File: config.mk
export PLATFORM = asap7
export DESIGN_NAME = vga_timing_gen_flat
export DESIGN_NICKNAME = d
export VERILOG_FILES = /design/src/rtl/vga_pkg.sv /design/src/rtl/vga_tim.sv /design/src/rtl/vga_timing_gen.sv /design/src/flat_wrapper.sv
export SDC_FILE = /design/constraint.sdc
export NUM_CORES = 1
export LEC_CHECK = 0
export ABC_AREA = 1
export BUFFER_PORTS_ARGS = -buffer_cell BUFx2_ASAP7_75t_R
export CAP_MARGIN = 15
export CORE_ASPECT_RATIO = 1.5
export CORE_UTILIZATION = 39
export CORNER = TC
export CTS_CLUSTER_SIZE = 14
export DETAILED_ROUTE_END_ITERATION = 8
export GPL_ROUTABILITY_DRIVEN = 0
export PLACE_DENSITY = 0.57
export SLEW_MARGIN = 20
export SYNTH_ARGS = -nofsm -noshare
export SYNTH_HDL_FRONTEND = slang
export SYNTH_SLANG_ARGS = --single-unit
File: constraint.sdc
# times in ps, capacitances in fF
create_clock -name clk -period 714 [get_ports clk]
set_input_delay 107.1 -clock clk [delete_from_list [all_inputs] [get_ports clk]]
set_output_delay 107.1 -clock clk [all_outputs]
set_load 3 [all_outputs]
File: src/rtl/vga_pkg.sv
// Shared VGA geometry for 800x600 @ 60 Hz (40 MHz pixel clock).
// Sync end positions are derived where they are used, not stored here.
package vga_pkg;

    localparam logic [10:0] HOR_PIXELS      = 11'd800;
    localparam logic [10:0] VER_PIXELS      = 11'd600;

    localparam logic [10:0] HOR_TOTAL_TIME  = 11'd1056;
    localparam logic [10:0] HOR_BLANK_START = HOR_PIXELS;
    localparam logic [10:0] HOR_SYNC_START  = 11'd840;
    localparam logic [10:0] HOR_SYNC_TIME   = 11'd128;

    localparam logic [10:0] VER_TOTAL_TIME  = 11'd628;
    localparam logic [10:0] VER_BLANK_START = VER_PIXELS;
    localparam logic [10:0] VER_SYNC_START  = 11'd601;
    localparam logic [10:0] VER_SYNC_TIME   = 11'd4;

endpackage

File: src/rtl/vga_tim.sv
// Timing bundle carried from the timing source into the draw pipeline.
interface vga_tim;

    logic [10:0] hcount;
    logic [10:0] vcount;
    logic        hsync;
    logic        vsync;
    logic        hblnk;
    logic        vblnk;

    modport out (output hcount, vcount, hsync, vsync, hblnk, vblnk);
    modport in  (input  hcount, vcount, hsync, vsync, hblnk, vblnk);

endinterface

File: src/rtl/vga_timing_gen.sv
// Free-running 800x600 @ 60 Hz timing source with registered counts and flags.
// Optional start-of-frame pulse output compiled in with VGA_TIMING_SOF_EN.
module vga_timing_gen
    import vga_pkg::*;
(
    input  logic clk,
    input  logic rst,
    input  logic en,
    vga_tim.out  tim_out
`ifdef VGA_TIMING_SOF_EN
    ,
    output logic sof
`endif
);

    localparam logic [10:0] HOR_SYNC_END = HOR_SYNC_START + HOR_SYNC_TIME - 11'd1;
    localparam logic [10:0] VER_SYNC_END = VER_SYNC_START + VER_SYNC_TIME - 11'd1;

    logic [10:0] hcount_q, hcount_d;
    logic [10:0] vcount_q, vcount_d;
    logic        hsync_q, hsync_d;
    logic        vsync_q, vsync_d;
    logic        hblnk_q, hblnk_d;
    logic        vblnk_q, vblnk_d;
    logic        line_end;
    logic        frame_end;

    assign line_end  = (hcount_q == HOR_TOTAL_TIME - 11'd1);
    assign frame_end = line_end && (vcount_q == VER_TOTAL_TIME - 11'd1);

    // Flags decode the next-count values so they land on the same edge as the counts.
    always_comb begin
        hcount_d = hcount_q;
        vcount_d = vcount_q;
        if (en) begin
            if (line_end) begin
                hcount_d = 11'd0;
                vcount_d = frame_end ? 11'd0 : vcount_q + 11'd1;
            end else begin
                hcount_d = hcount_q + 11'd1;
            end
        end
        hblnk_d = (hcount_d >= HOR_BLANK_START);
        hsync_d = (hcount_d >= HOR_SYNC_START) && (hcount_d <= HOR_SYNC_END);
        vblnk_d = (vcount_d >= VER_BLANK_START);
        vsync_d = (vcount_d >= VER_SYNC_START) && (vcount_d <= VER_SYNC_END);
    end

    always_ff @(posedge clk) begin
        if (rst) begin
            hcount_q <= 11'd0;
            vcount_q <= 11'd0;
            hsync_q  <= 1'b0;
            vsync_q  <= 1'b0;
            hblnk_q  <= 1'b0;
            vblnk_q  <= 1'b0;
        end else begin
            hcount_q <= hcount_d;
            vcount_q <= vcount_d;
            hsync_q  <= hsync_d;
            vsync_q  <= vsync_d;
            hblnk_q  <= hblnk_d;
            vblnk_q  <= vblnk_d;
        end
    end

    assign tim_out.hcount = hcount_q;
    assign tim_out.vcount = vcount_q;
    assign tim_out.hsync  = hsync_q;
    assign tim_out.vsync  = vsync_q;
    assign tim_out.hblnk  = hblnk_q;
    assign tim_out.vblnk  = vblnk_q;

`ifdef VGA_TIMING_SOF_EN
    logic sof_q, sof_d;

    // Only a real frame wrap raises sof; the (0,0) left by reset does not.
    always_comb begin
        sof_d = en && frame_end;
    end

    always_ff @(posedge clk) begin
        if (rst) begin
            sof_q <= 1'b0;
        end else begin
            sof_q <= sof_d;
        end
    end

    assign sof = sof_q;
`endif

endmodule

File: src/flat_wrapper.sv
// flat-port wrapper written by rule: the top's interface ports become plain ports
module vga_timing_gen_flat import vga_pkg::*;
  (clk, rst, en, tim_out_hcount, tim_out_vcount, tim_out_hsync, tim_out_vsync, tim_out_hblnk, tim_out_vblnk);
  vga_tim tim_out_i ();
  input  logic clk;
  input  logic rst;
  input  logic en;
  output wire logic [$bits(tim_out_i.hcount)-1:0] tim_out_hcount;
  output wire logic [$bits(tim_out_i.vcount)-1:0] tim_out_vcount;
  output wire logic [$bits(tim_out_i.hsync)-1:0] tim_out_hsync;
  output wire logic [$bits(tim_out_i.vsync)-1:0] tim_out_vsync;
  output wire logic [$bits(tim_out_i.hblnk)-1:0] tim_out_hblnk;
  output wire logic [$bits(tim_out_i.vblnk)-1:0] tim_out_vblnk;
  assign tim_out_hcount = tim_out_i.hcount;
  assign tim_out_vcount = tim_out_i.vcount;
  assign tim_out_hsync = tim_out_i.hsync;
  assign tim_out_vsync = tim_out_i.vsync;
  assign tim_out_hblnk = tim_out_i.hblnk;
  assign tim_out_vblnk = tim_out_i.vblnk;
  vga_timing_gen u_core (.clk(clk), .rst(rst), .en(en), .tim_out(tim_out_i));
endmodule
==> summary.txt, run 1 <==
Status
  – Status: complete, no violations

Timing
  – Final period utilization: 0.4951
  – Final setup violation count: 0
  – Final Hold Fails: 0
  – Worst-margin pin slew: 137.6 ps
  – Fmax: 2829 MHz
  – Worst Clk Skew: 7.446 ps
  – Post-Route Setup TNS: 0 ps
  – Minimum clock period after layout: 353.5 ps
  – Max-slew violation count: 0
  – RSZ-0062 raised after global routing: false
  – Worst slew margin: 0.5699

CTS
  – Num CTS Buffers: 3
  – PostCTS Resize Cnt: 0
  – Hold buffer count at CTS: 0
  – Clock latency on the worst-skew pair: 54 ps
  – CTS sink cnt: 26
  – H-tree depth: 1
  – Root Buffer: BUFx2
  – Clock Path Buffers: 2
  – CTS clk-pin slew, worst paths: 51 ps
  – CTS tree: built
  – Post-CTS Setup Inserts: 0

Drt
  – Total Wirelength: 440 µm
  – Post-DRT Antenna Nets: 0
  – DRT Pass-1 Iters: 2
  – Routed vias/inst: 5.049
  – Remaining DRCs: 0
  – Drt wl/cell: 1.346 µm
  – DR iter-0 viols: 13
  – Via count: 1651

Cells and area
  – Most common cell after layout, fill and taps aside: INVx1
  – Antenna Cells: 0
  – Final Cell Area: 31.78 µm²
  – Layout cell share with drive strength beyond 1: 0.3546
  – Most frequent cells in the layout: 34 x INVx1, 31 x BUFx2, 28 x NAND2x1
  – Area grow syn2layout: 13.54%
  – Final Util: 0.4517
  – Final nets: 255

Global routing
  – Largest net degree at the start of global routing: 21
  – Global-route wire length before repair: 748 µm
  – GRT Total Usage: 0.05357
  – Number of global-route vias before repair: 1710
  – Grt total ovfl: 0

Power
  – P_sw: 0.01661 mW
  – Clk pwr share: 0.293
  – Switching part of the total: 0.2536
  – Combinational power share: 0.044
  – Internal power: 0.04888 mW
  – Pwr Density: 2061 nW/µm²
  – Lkg Pwr: 27.94 nW
  – Peak supply drop: 0.6533 mV
  – Sequential share of power: 0.663

Floorplan
  – IO Count: 29
  – Die extent in x: 8.917 µm
  – Die area: 110.4 µm²
  – Starting Density: 0.3979
  – CORE AREA: 70.36 µm²
  – # rows: 38
  – Die Span Y: 12.38 µm

Logic synthesis
  – Yosys warnings: 1
  – Cells after Synth: 226
  – Yosys reg bits: 26
  – Asr flop ratio synth: 0
  – Post-Synthesis Cell Area: 27.99 µm²
  – Syn_area_per_cell: 0.1239 µm²
  – Synth cell types: 26
  – Ys flop type: DFFHQNx1
  – Register area share after synthesis: 0.2708
  – Mapped Nets: 229

Setup path
  – Startpoint Class: register
  – Crit Path Max Fanout: 5
  – CP endpoint kind: register
  – Worst setup path endpoint: u_core.tim_out.vsync
  – Reg2reg end: u_core.tim_out.vsync
  – Data arrival, critical path: 401 ps
  – RR Startpoint: u_core.tim_out.hcount[7]
  – R2R depth: 11
  – WP data required: 762 ps
  – CP Class: reg -> reg
  – Flop2flop setup slack: 360 ps
  – First element of the critical path: u_core.tim_out.hcount[7]

Worst hold path
  – Hold crit path type: in -> reg

Run
  – Number of max-cap violations: 0

Place
  – Detailed placer's ending HPWL: 379.7 µm
  – DP Area: 31.49 µm²
  – Number of port buffers: 28
stage by stage:
step | cells | worst slack [ps] | hold slack (ps) | total power, mW
after floorplan | 226 | 363.9 | 72.18 | 0.04776
after CTS | 327 | 358.0 | 66.18 | 0.06593
after detailed placement | 323 | 337.8 | 74.90 | 0.04840
final | 327 | 360.5 | 67.10 | 0.06552
after global routing | 327 | 341.1 | 66.19 | 0.06722
after global placement | 323 | 343.2 | 75.56 | 0.04839
synth_stat cells (2+ instances only):
| cell | count | area share |
|---|---|---|
| INVx1 | 34 | 0.053 |
| NAND2x1 | 28 | 0.088 |
| DFFHQNx1 | 26 | 0.27 |
| NOR2x1 | 22 | 0.069 |
| AND2x2 | 14 | 0.044 |
| NOR2x2 | 14 | 0.073 |
| OAI21x1 | 12 | 0.050 |
| NAND2x2 | 10 | 0.052 |
| NAND3x1 | 10 | 0.057 |
| NOR3x1 | 9 | 0.052 |
| AND3x1 | 8 | 0.025 |
| XOR2x2 | 7 | 0.040 |
| AO21x1 | 6 | 0.019 |
| INVx2 | 5 | 0.010 |
| AOI21x1 | 3 | 0.013 |
| BUFx6f | 3 | 0.016 |
| AOI211x1 | 2 | 0.013 |
| BUFx2 | 2 | 0.0052 |
| BUFx3 | 2 | 0.0063 |
| INVx5 | 2 | 0.0073 |
| OR3x1 | 2 | 0.0063 |
final cells by class:
| cell class | count | area (µm²) |
|---|---|---|
| clock buffer | 3 | 0.2187 |
| clock inverter | 1 | 0.07290 |
| fill | 408 | 38.58 |
| inverter | 43 | 2.216 |
| multi-input combinational | 150 | 17.44 |
| sequential | 26 | 7.582 |
| tap | 76 | 2.216 |
| timing repair buffer | 28 | 2.041 |
worst min path at each step:
| stage | startpoint | endpoint | slack, ps | depth (start not counted) |
|---|---|---|---|---|
| 6_report | rst | u_core.tim_out.vcount[6] | 67 | 2 |
| 5_1_grt | rst | u_core.tim_out.vcount[6] | 66 | 2 |
| 4_1_cts | rst | u_core.tim_out.vcount[5] | 66 | 2 |
| 3_5_place_dp | u_core.tim_out.hcount[2] | u_core.tim_out.hcount[2] | 75 | 2 |
| 3_3_place_gp | u_core.tim_out.hcount[2] | u_core.tim_out.hcount[2] | 76 | 2 |
| 2_1_floorplan | u_core.tim_out.hcount[2] | u_core.tim_out.hcount[2] | 72 | 2 |
kinds of logic after synthesis:
family,synth area share
AND/OR/NAND/NOR,0.4891
buffers and inverters,0.1062
flip-flops,0.2708
AO/OA/AOI/OAI,0.09375
XOR/XNOR,0.04010
power by group through the flow:
stage | logic, mW | registers [mW] | clock network [mW]
6_report | 0.00290 | 0.0434 | 0.0192
5_1_grt | 0.00305 | 0.0435 | 0.0207
4_1_cts | 0.00294 | 0.0434 | 0.0195
3_5_place_dp | 0.00294 | 0.0455 | 0
3_3_place_gp | 0.00293 | 0.0455 | 0
2_1_floorplan | 0.00235 | 0.0454 | 0
routing by layer:
metal	up-vias	wire, µm	global-route usage
M1	731	-	-
M2	857	153	0.09894
M3	44	251	0.1275
M4	19	18	0.01098
M5	0	17	0.01928
M6	0	0	0
M7	-	0	0
critical path, cell delays in order (launching register included):
cell and delay, ps:
DFFHQNx1 94, NAND3x1 47, NOR3x1 39, NAND2x1 20
XOR2x2 35, INVx1 18, OAI21x1 17, INVx1 14
AOI21x1 14, AOI21x1 17, NOR2x1 18, NOR2x2 11
registers in the layout, summed over array words and instances (netlist names):
signal                 count
u_core.tim_out.hcount     11
u_core.tim_out.vcount     11
u_core.tim_out.hblnk       1
u_core.tim_out.hsync       1
u_core.tim_out.vblnk       1
u_core.tim_out.vsync       1
Power figures use the tool's default switching activity.
==> run 2: changes to the inputs <==
--- a/config.mk
+++ b/config.mk
@@ -5,7 +5,7 @@
 export SDC_FILE = /design/constraint.sdc
 export NUM_CORES = 1
 export LEC_CHECK = 0
-export ABC_AREA = 1
+export ABC_AREA = 0
 export BUFFER_PORTS_ARGS = -buffer_cell BUFx2_ASAP7_75t_R
 export CAP_MARGIN = 15
 export CORE_ASPECT_RATIO = 1.5
@@ -14,7 +14,7 @@
 export CTS_CLUSTER_SIZE = 14
 export DETAILED_ROUTE_END_ITERATION = 8
 export GPL_ROUTABILITY_DRIVEN = 0
-export PLACE_DENSITY = 0.57
+export PLACE_DENSITY = 0.59
 export SLEW_MARGIN = 20
 export SYNTH_ARGS = -nofsm -noshare
 export SYNTH_HDL_FRONTEND = slang
==> constraint.sdc (replaced) <==
# times in ps, capacitances in fF
create_clock -name clk -period 340 [get_ports clk]
set_input_delay 51 -clock clk [delete_from_list [all_inputs] [get_ports clk]]
set_output_delay 51 -clock clk [all_outputs]
set_load 3 [all_outputs]
==> run 2 against run 1 <==
  * Via count down 6.0%
  * Worst hold slack worse by 54 ps
  * Count of clock-buffer cells in the layout unchanged
  * Core utilization up 3.7 points
  * Global-route usage up 0.75 points
  * Synthesized cell count down 25%
  * Area after synthesis down 24%
  * Flip-flop and latch count unchanged
  * Fmax up 7.3%
  * Clock power up 100%
  * Clock skew down 2.4 ps
==> summary.txt, run 2 <==
Setup path
  – Slowest CP cell: DFFHQNx1
  – CP endpoint kind: register
  – CP Cell Sequence: OR2x2 -> OR4x1 -> OR3x1 -> XNOR2x2 -> NAND2x1 -> OR5x1 -> OAI22x1
  – Buf/Inv on CP: 0 (-2)
  – CP Class: reg -> reg
  – Crit Path Max Fanout: 6 (+1)
  – WP data required: 376 ps (-385 ps)
  – Data arrival, critical path: 366 ps (-35 ps)
  – Crit path max-delay family: simple AND/OR/NAND/NOR gates
  – Startpoint Class: register
  – Slowest stage delay, CP: 72 ps (-22 ps)

Cells and area
  – Most frequent cells in the layout: 32 x INVx1, 31 x BUFx2, 26 x DFFHQNx1
  – Layout cell share with drive strength beyond 1: 0.3780 (+0.02341)
  – Most common cell after layout, fill and taps aside: INVx1
  – Fill count: 289 (-29%)
  – Final nets: 213 (-16%)
  – Final Util: 0.4892 (+0.03750)
  – Final Cell Area: 26.13 µm² (-18%)
  – Post-Layout Cell Count: 275 (-16%)
  – Area grow syn2layout: 22.99%
  – Antenna Cells: 0 (unchanged)

Timing
  – Final period utilization: 0.9690 (+0.4739)
  – Fmax: 3035 MHz (+7.3%)
  – Final setup violation count: 0 (unchanged)
  – Worst Hold Slack: 12.89 ps (-54.21 ps)
  – Worst-margin pin slew: 58.05 ps (-79.56 ps)
  – Max-slew violation count: 0 (unchanged)
  – Worst slew margin: 0.8186 (+0.2486)
  – RSZ-0062 raised after global routing: false
  – Minimum clock period after layout: 329.5 ps (-24.05 ps)
  – Post-Route Setup TNS: 0 ps (unchanged)
  – Worst Clk Skew: 5.039 ps (-2.406 ps)
  – Final Hold Fails: 0 (unchanged)

Logic synthesis
  – Post-synth top area share: 0.3569 (+0.08606)
  – Synth cell types: 31 (+19%)
  – Mapped Nets: 173 (-24%)
  – Count leader, synth: INVx1
  – Post-Synthesis Cell Area: 21.24 µm² (-24%)
  – Synth top area cells: DFFHQNx1 36%, XNOR2x2 7.5%, INVx1 6.6%, AND3x1 5.8%, AND2x2 4.1%
  – Post-synth top cells: 32 x INVx1, 26 x DFFHQNx1, 14 x AND3x1
  – Ys flop type: DFFHQNx1
  – Yosys warnings: 1 (unchanged)
  – Syn_area_per_cell: 0.1250 µm² (+0.88%)
  – Asr flop ratio synth: 0 (unchanged)
  – Cells after Synth: 170 (-25%)
  – Dominant cell type by area after synthesis: DFFHQNx1
  – Register area share after synthesis: 0.3569 (+0.08606)
  – Yosys reg bits: 26 (unchanged)

Floorplan
  – CORE AREA: 53.41 µm² (-24%)
  – # rows: 33 (-13%)
  – Die Span Y: 11.04 µm (-11%)
  – IO Count: 29 (unchanged)
  – Starting Density: 0.3978 (about the same)
  – Die area: 88.60 µm² (-20%)
  – Die extent in x: 8.026 µm (-10%)

CTS
  – Post-CTS Setup Inserts: 0 (unchanged)
  – H-tree depth: 1 (unchanged)
  – Clock Path Buffers: 2 (unchanged)
  – Num CTS Buffers: 3 (unchanged)
  – CTS sink cnt: 26 (unchanged)
  – Hold buffer count at CTS: 0 (unchanged)
  – PostCTS Resize Cnt: 0 (unchanged)
  – CTS tree: built
  – Clock latency on the worst-skew pair: 52 ps (-3 ps)
  – Root Buffer: BUFx2
  – CTS clk-pin slew, worst paths: 46 ps (-5 ps)

Drt
  – DR WL M3: 237 µm (-5.6%)
  – Routed length on M2: 149 µm (-2.6%)
  – DRT Pass-1 Iters: 4 (+2)
  – Routed vias/inst: 5.644 (+12%)
  – Drt wl/cell: 1.545 µm (+15%)
  – Total Wirelength: 425 µm (-3.4%)
  – Remaining DRCs: 0 (unchanged)
  – Via count: 1552 (-6.0%)
  – Highest metal used: M5
  – Post-DRT Antenna Nets: 0 (unchanged)
  – DR iter-0 viols: 36 (+23)
  – M4 WL: 25 µm (+39%)

Place
  – DP Area: 25.84 µm² (-18%)
  – Number of port buffers: 28 (unchanged)
  – Detailed placer's ending HPWL: 349.8 µm (-7.9%)
  – Post-Place Cells: 271 (-16%)

Status
  – Status: complete, no violations

Worst hold path
  – Hold crit path type: in -> reg

Global routing
  – Global-route wire length before repair: 697 µm (-6.8%)
  – Grt total ovfl: 0 (unchanged)
  – Largest net degree at the start of global routing: 20 (-4.8%)
  – Number of global-route vias before repair: 1616 (-5.5%)
  – GRT Total Usage: 0.06103 (+0.007461)

Power
  – Internal power: 0.1037 mW (+110%)
  – Sequential share of power: 0.668 (+0.005)
  – Switching part of the total: 0.2415 (-0.01202)
  – Peak supply drop: 1.198 mV (+83%)
  – P_sw: 0.03304 mW (+99%)
  – Combinational power share: 0.048 (+0.004)
  – Pwr Density: 5236 nW/µm² (+150%)
  – Lkg Pwr: 26.69 nW (-4.5%)
  – Clk pwr share: 0.284 (-0.009)

Run
  – Number of max-cap violations: 0 (unchanged)
-- run 2: changes by cell type in the layout (fill, tap and decap cells not counted), sizes merged, moves of 11 or more --
cell / previous run / this run
NAND3: 11 / 0
BUF: 31 / 44
NAND2: 38 / 10
INV: 44 / 33
NOR2: 36 / 3
XNOR2: 0 / 12
-- run 2: final timing paths --
path	startpoint	end	slack [ps]	depth (start not counted)
hold reg to reg	u_core.tim_out.vcount[5]	u_core.tim_out.vcount[6]	69	2
setup / recovery	u_core.tim_out.hcount[4]	u_core.tim_out.vblnk	11	7
hold / removal	rst	u_core.tim_out.vcount[6]	13	2
setup reg to reg	u_core.tim_out.hcount[4]	u_core.tim_out.vblnk	11	7
-- run 2: worst register-to-register path: stages (launching register included) --
cell	delay, ps
DFFHQNx1	72
OR2x2	32
OR4x1	52
OR3x1	40
XNOR2x2	34
NAND2x1	9
OR5x1	55
OAI22x1	20
-- run 2: layout make-up --
cell class | count | area [µm²] | share of cell area
inverters | 32 | 1.400 | 0.05357
multi-input cells | 106 | 11.75 | 0.4498
clock buffers | 3 | 0.2187 | 0.008371
flip-flops and latches | 26 | 7.582 | 0.2902
clock inverters | 1 | 0.07290 | 0.002790
repair buffers | 41 | 3.178 | 0.1217
well taps | 66 | 1.925 | 0.07366
-- run 2: power groups by stage --
stage / combinational, mW / sequential, mW / clock, mW
4_1_cts: 0.00670 / 0.0914 / 0.0407
3_5_place_dp: 0.00666 / 0.0957 / 0
6_report: 0.00660 / 0.0914 / 0.0388
2_1_floorplan: 0.00505 / 0.0955 / 0
3_3_place_gp: 0.00667 / 0.0957 / 0
5_1_grt: 0.00698 / 0.0915 / 0.0418
-- run 2: stage by stage --
stage | power [mW] | setup slack [ps]
finish | 0.1368 | 10.53
detailed placement | 0.1023 | 14.67
floorplan | 0.1006 | 17.32
global placement | 0.1023 | 18.70
CTS | 0.1388 | 11.07
global route | 0.1403 | 3.120
-- run 2: logic make-up after synthesis --
family          share of synthesized area
flops                              0.3569
xor+xnor                          0.09197
compound gates                     0.1201
buf+inv                           0.08991
simple gates                       0.3411
-- run 2: layer usage --
metal,GRT usage,vias to the layer above
M7,0,-
M6,0,0
M5,0.02063,0
M4,0.01740,18
M3,0.1446,66
M2,0.1106,825
M1,-,643
==> run 3: changes to the inputs <==
--- a/config.mk
+++ b/config.mk
@@ -6,7 +6,7 @@
 export NUM_CORES = 1
 export LEC_CHECK = 0
 export ABC_AREA = 0
-export BUFFER_PORTS_ARGS = -buffer_cell BUFx2_ASAP7_75t_R
+export BUFFER_PORTS_ARGS = -buffer_cell BUFx4_ASAP7_75t_R
 export CAP_MARGIN = 15
 export CORE_ASPECT_RATIO = 1.5
 export CORE_UTILIZATION = 39
==> run 3 against run 2 <==
  * Combinational power rose by 10%
  * Clock skew rose by 0.51 ps
  * Total power rose by 1.1%
  * Critical path depth did not move
  * Worst hold slack got worse by 1.1 ps
  * Routed wire length rose by 2.4%
  * Sequential power barely moved
  * Final cell count rose by 0.36%
  * Core utilization rose by 1.7 points
  * Largest power group unchanged
==> summary.txt, run 3 (synthesized netlist as in run 2, its figures left out) <==
Run
  – Number of max-cap violations: 0 (unchanged)

Timing
  – Final Worst Setup Slack: 9.934 ps (-0.5960 ps)
  – Max-slew violation count: 0 (unchanged)
  – Worst-margin pin slew: 56.50 ps (-1.557 ps)
  – Final period utilization: 0.9708 (+0.001753)
  – Fmax: 3030 MHz (-0.18%)
  – Final setup violation count: 0 (unchanged)
  – Worst Clk Skew: 5.546 ps (+0.5069 ps)
  – Final Hold Fails: 0 (unchanged)
  – Worst slew margin: 0.8234 (+0.004866)
  – Post-Route Setup TNS: 0 ps (unchanged)
  – RSZ-0062 raised after global routing: false
  – Minimum clock period after layout: 330.1 ps (+0.5960 ps)

Floorplan
  – Starting Density: 0.3978 (unchanged)
  – Die extent in x: 8.026 µm (unchanged)
  – # rows: 33 (unchanged)
  – IO Count: 29 (unchanged)
  – CORE AREA: 53.41 µm² (unchanged)
  – Die area: 88.60 µm² (unchanged)
  – Die Span Y: 11.04 µm (unchanged)

Setup path
  – Buf/Inv on CP: 0 (unchanged)
  – CP Cell Sequence: OR2x2 -> OR4x1 -> OR3x1 -> XNOR2x2 -> NAND2x1 -> OR5x1 -> OAI22x1
  – Slowest CP cell: DFFHQNx1
  – Data arrival, critical path: 366 ps (about the same)
  – CP endpoint kind: register
  – CP Class: reg -> reg
  – Crit Path Max Fanout: 6 (unchanged)
  – Crit path max-delay family: simple AND/OR/NAND/NOR gates
  – WP data required: 376 ps (about the same)
  – Slowest stage delay, CP: 72 ps (about the same)
  – Startpoint Class: register

Cells and area
  – Layout cell share with drive strength beyond 1: 0.3810 (+0.002962)
  – Final Util: 0.5061 (+0.01693)
  – Most frequent cells in the layout: 32 x INVx1, 28 x BUFx4, 26 x DFFHQNx1
  – Fill count: 282 (-2.4%)
  – Area grow syn2layout: 27.25%
  – Most common cell after layout, fill and taps aside: INVx1
  – Antenna Cells: 0 (unchanged)
  – Final nets: 214 (+0.47%)

CTS
  – CTS tree: built
  – Num CTS Buffers: 3 (unchanged)
  – Root Buffer: BUFx2
  – H-tree depth: 1 (unchanged)
  – Clock Path Buffers: 2 (unchanged)
  – Clock latency on the worst-skew pair: 53 ps (about the same)
  – PostCTS Resize Cnt: 0 (unchanged)
  – CTS clk-pin slew, worst paths: 47 ps (about the same)
  – CTS sink cnt: 26 (unchanged)

Global routing
  – Number of global-route vias before repair: 1549 (-4.1%)
  – Global-route wire length before repair: 720 µm (+3.3%)
  – GRT Total Usage: 0.06409 (+0.003057)
  – Grt total ovfl: 0 (unchanged)
  – Largest net degree at the start of global routing: 20 (unchanged)

Place
  – Number of port buffers: 28 (unchanged)
  – Detailed placer's ending HPWL: 355.5 µm (+1.6%)
  – Pre-CTS setup slack: 9.988 ps (-4.679 ps)

Drt
  – Via count: 1563 (+0.71%)
  – Drt wl/cell: 1.576 µm (+2.0%)
  – Post-DRT Antenna Nets: 0 (unchanged)
  – Remaining DRCs: 0 (unchanged)
  – DRT Pass-1 Iters: 3 (-1)
  – Highest metal used: M5
  – Total Wirelength: 435 µm (+2.4%)
  – DR iter-0 viols: 19 (-47%)
  – Routed length on M2: 152 µm (+2.0%)
  – DR WL M3: 242 µm (+2.1%)
  – M4 WL: 27 µm (+8.0%)
  – Routed vias/inst: 5.663 (+0.34%)

Power
  – Peak supply drop: 1.268 mV (+5.9%)
  – Pwr Density: 5118 nW/µm² (-2.3%)
  – Lkg Pwr: 29.49 nW (+10%)
  – Total power: 0.1383 mW (+1.1%)

Worst hold path
  – Hold crit path type: in -> reg

Status
  – Status: complete, no violations
-- run 3: changes by cell type in the layout (fill, tap and decap cells not counted), sizes merged --
| cell | change |
|---|---|
| BUF | +1 |
-- run 3: per-stage QoR --
stage,std cells,hold WS [ps],instance area [µm²]
4_1_cts,275,11.01,26.94
3_3_place_gp,271,70.12,26.65
3_5_place_dp,271,71.67,26.65
5_1_grt,276,9.463,27.03
6_report,276,11.77,27.03
2_1_floorplan,170,67.01,21.24
-- run 3: cell type report --
cell class / instances / area, µm² / area share
clock inverters: 1 / 0.07290 / 0.002697
multi-input cells: 106 / 11.75 / 0.4347
inverters: 32 / 1.400 / 0.05178
repair buffers: 42 / 4.082 / 0.1510
flip-flops and latches: 26 / 7.582 / 0.2805
well taps: 66 / 1.925 / 0.07120
clock buffers: 3 / 0.2187 / 0.008091
-- run 3: where the power goes --
part | internal (mW) | total (mW) | switching [mW]
sequential | 0.0905 | 0.0914 | 0.000895
clock | 0.0105 | 0.0397 | 0.0291
combinational | 0.00338 | 0.00728 | 0.00388
total | 0.104 | 0.138 | 0.0339
-- run 3: timing repair --
action / in CTS / in global routing
setup buffers: 0 / 1
hold buffers: 0 / 0
endpoints found under the setup margin: 0 / 1
-- run 3: metal layers --
layer | track usage | vias up
M1 | - | 645
M2 | 0.1154 | 819
M3 | 0.1524 | 85
M4 | 0.01832 | 14
M5 | 0.02159 | 0
M6 | 0 | 0
M7 | 0 | -
-- run 3: path summary, 6_finish.rpt --
kind / cells after the start / endpoint / from / slack [ps]
worst min-delay path: 2 / u_core.tim_out.vcount[6] / rst / 12
worst max register to register: 7 / u_core.tim_out.vblnk / u_core.tim_out.hcount[3] / 10
worst min register to register: 2 / u_core.tim_out.hcount[4] / u_core.tim_out.hcount[3] / 72
worst max-delay path: 7 / u_core.tim_out.vblnk / u_core.tim_out.hcount[3] / 10
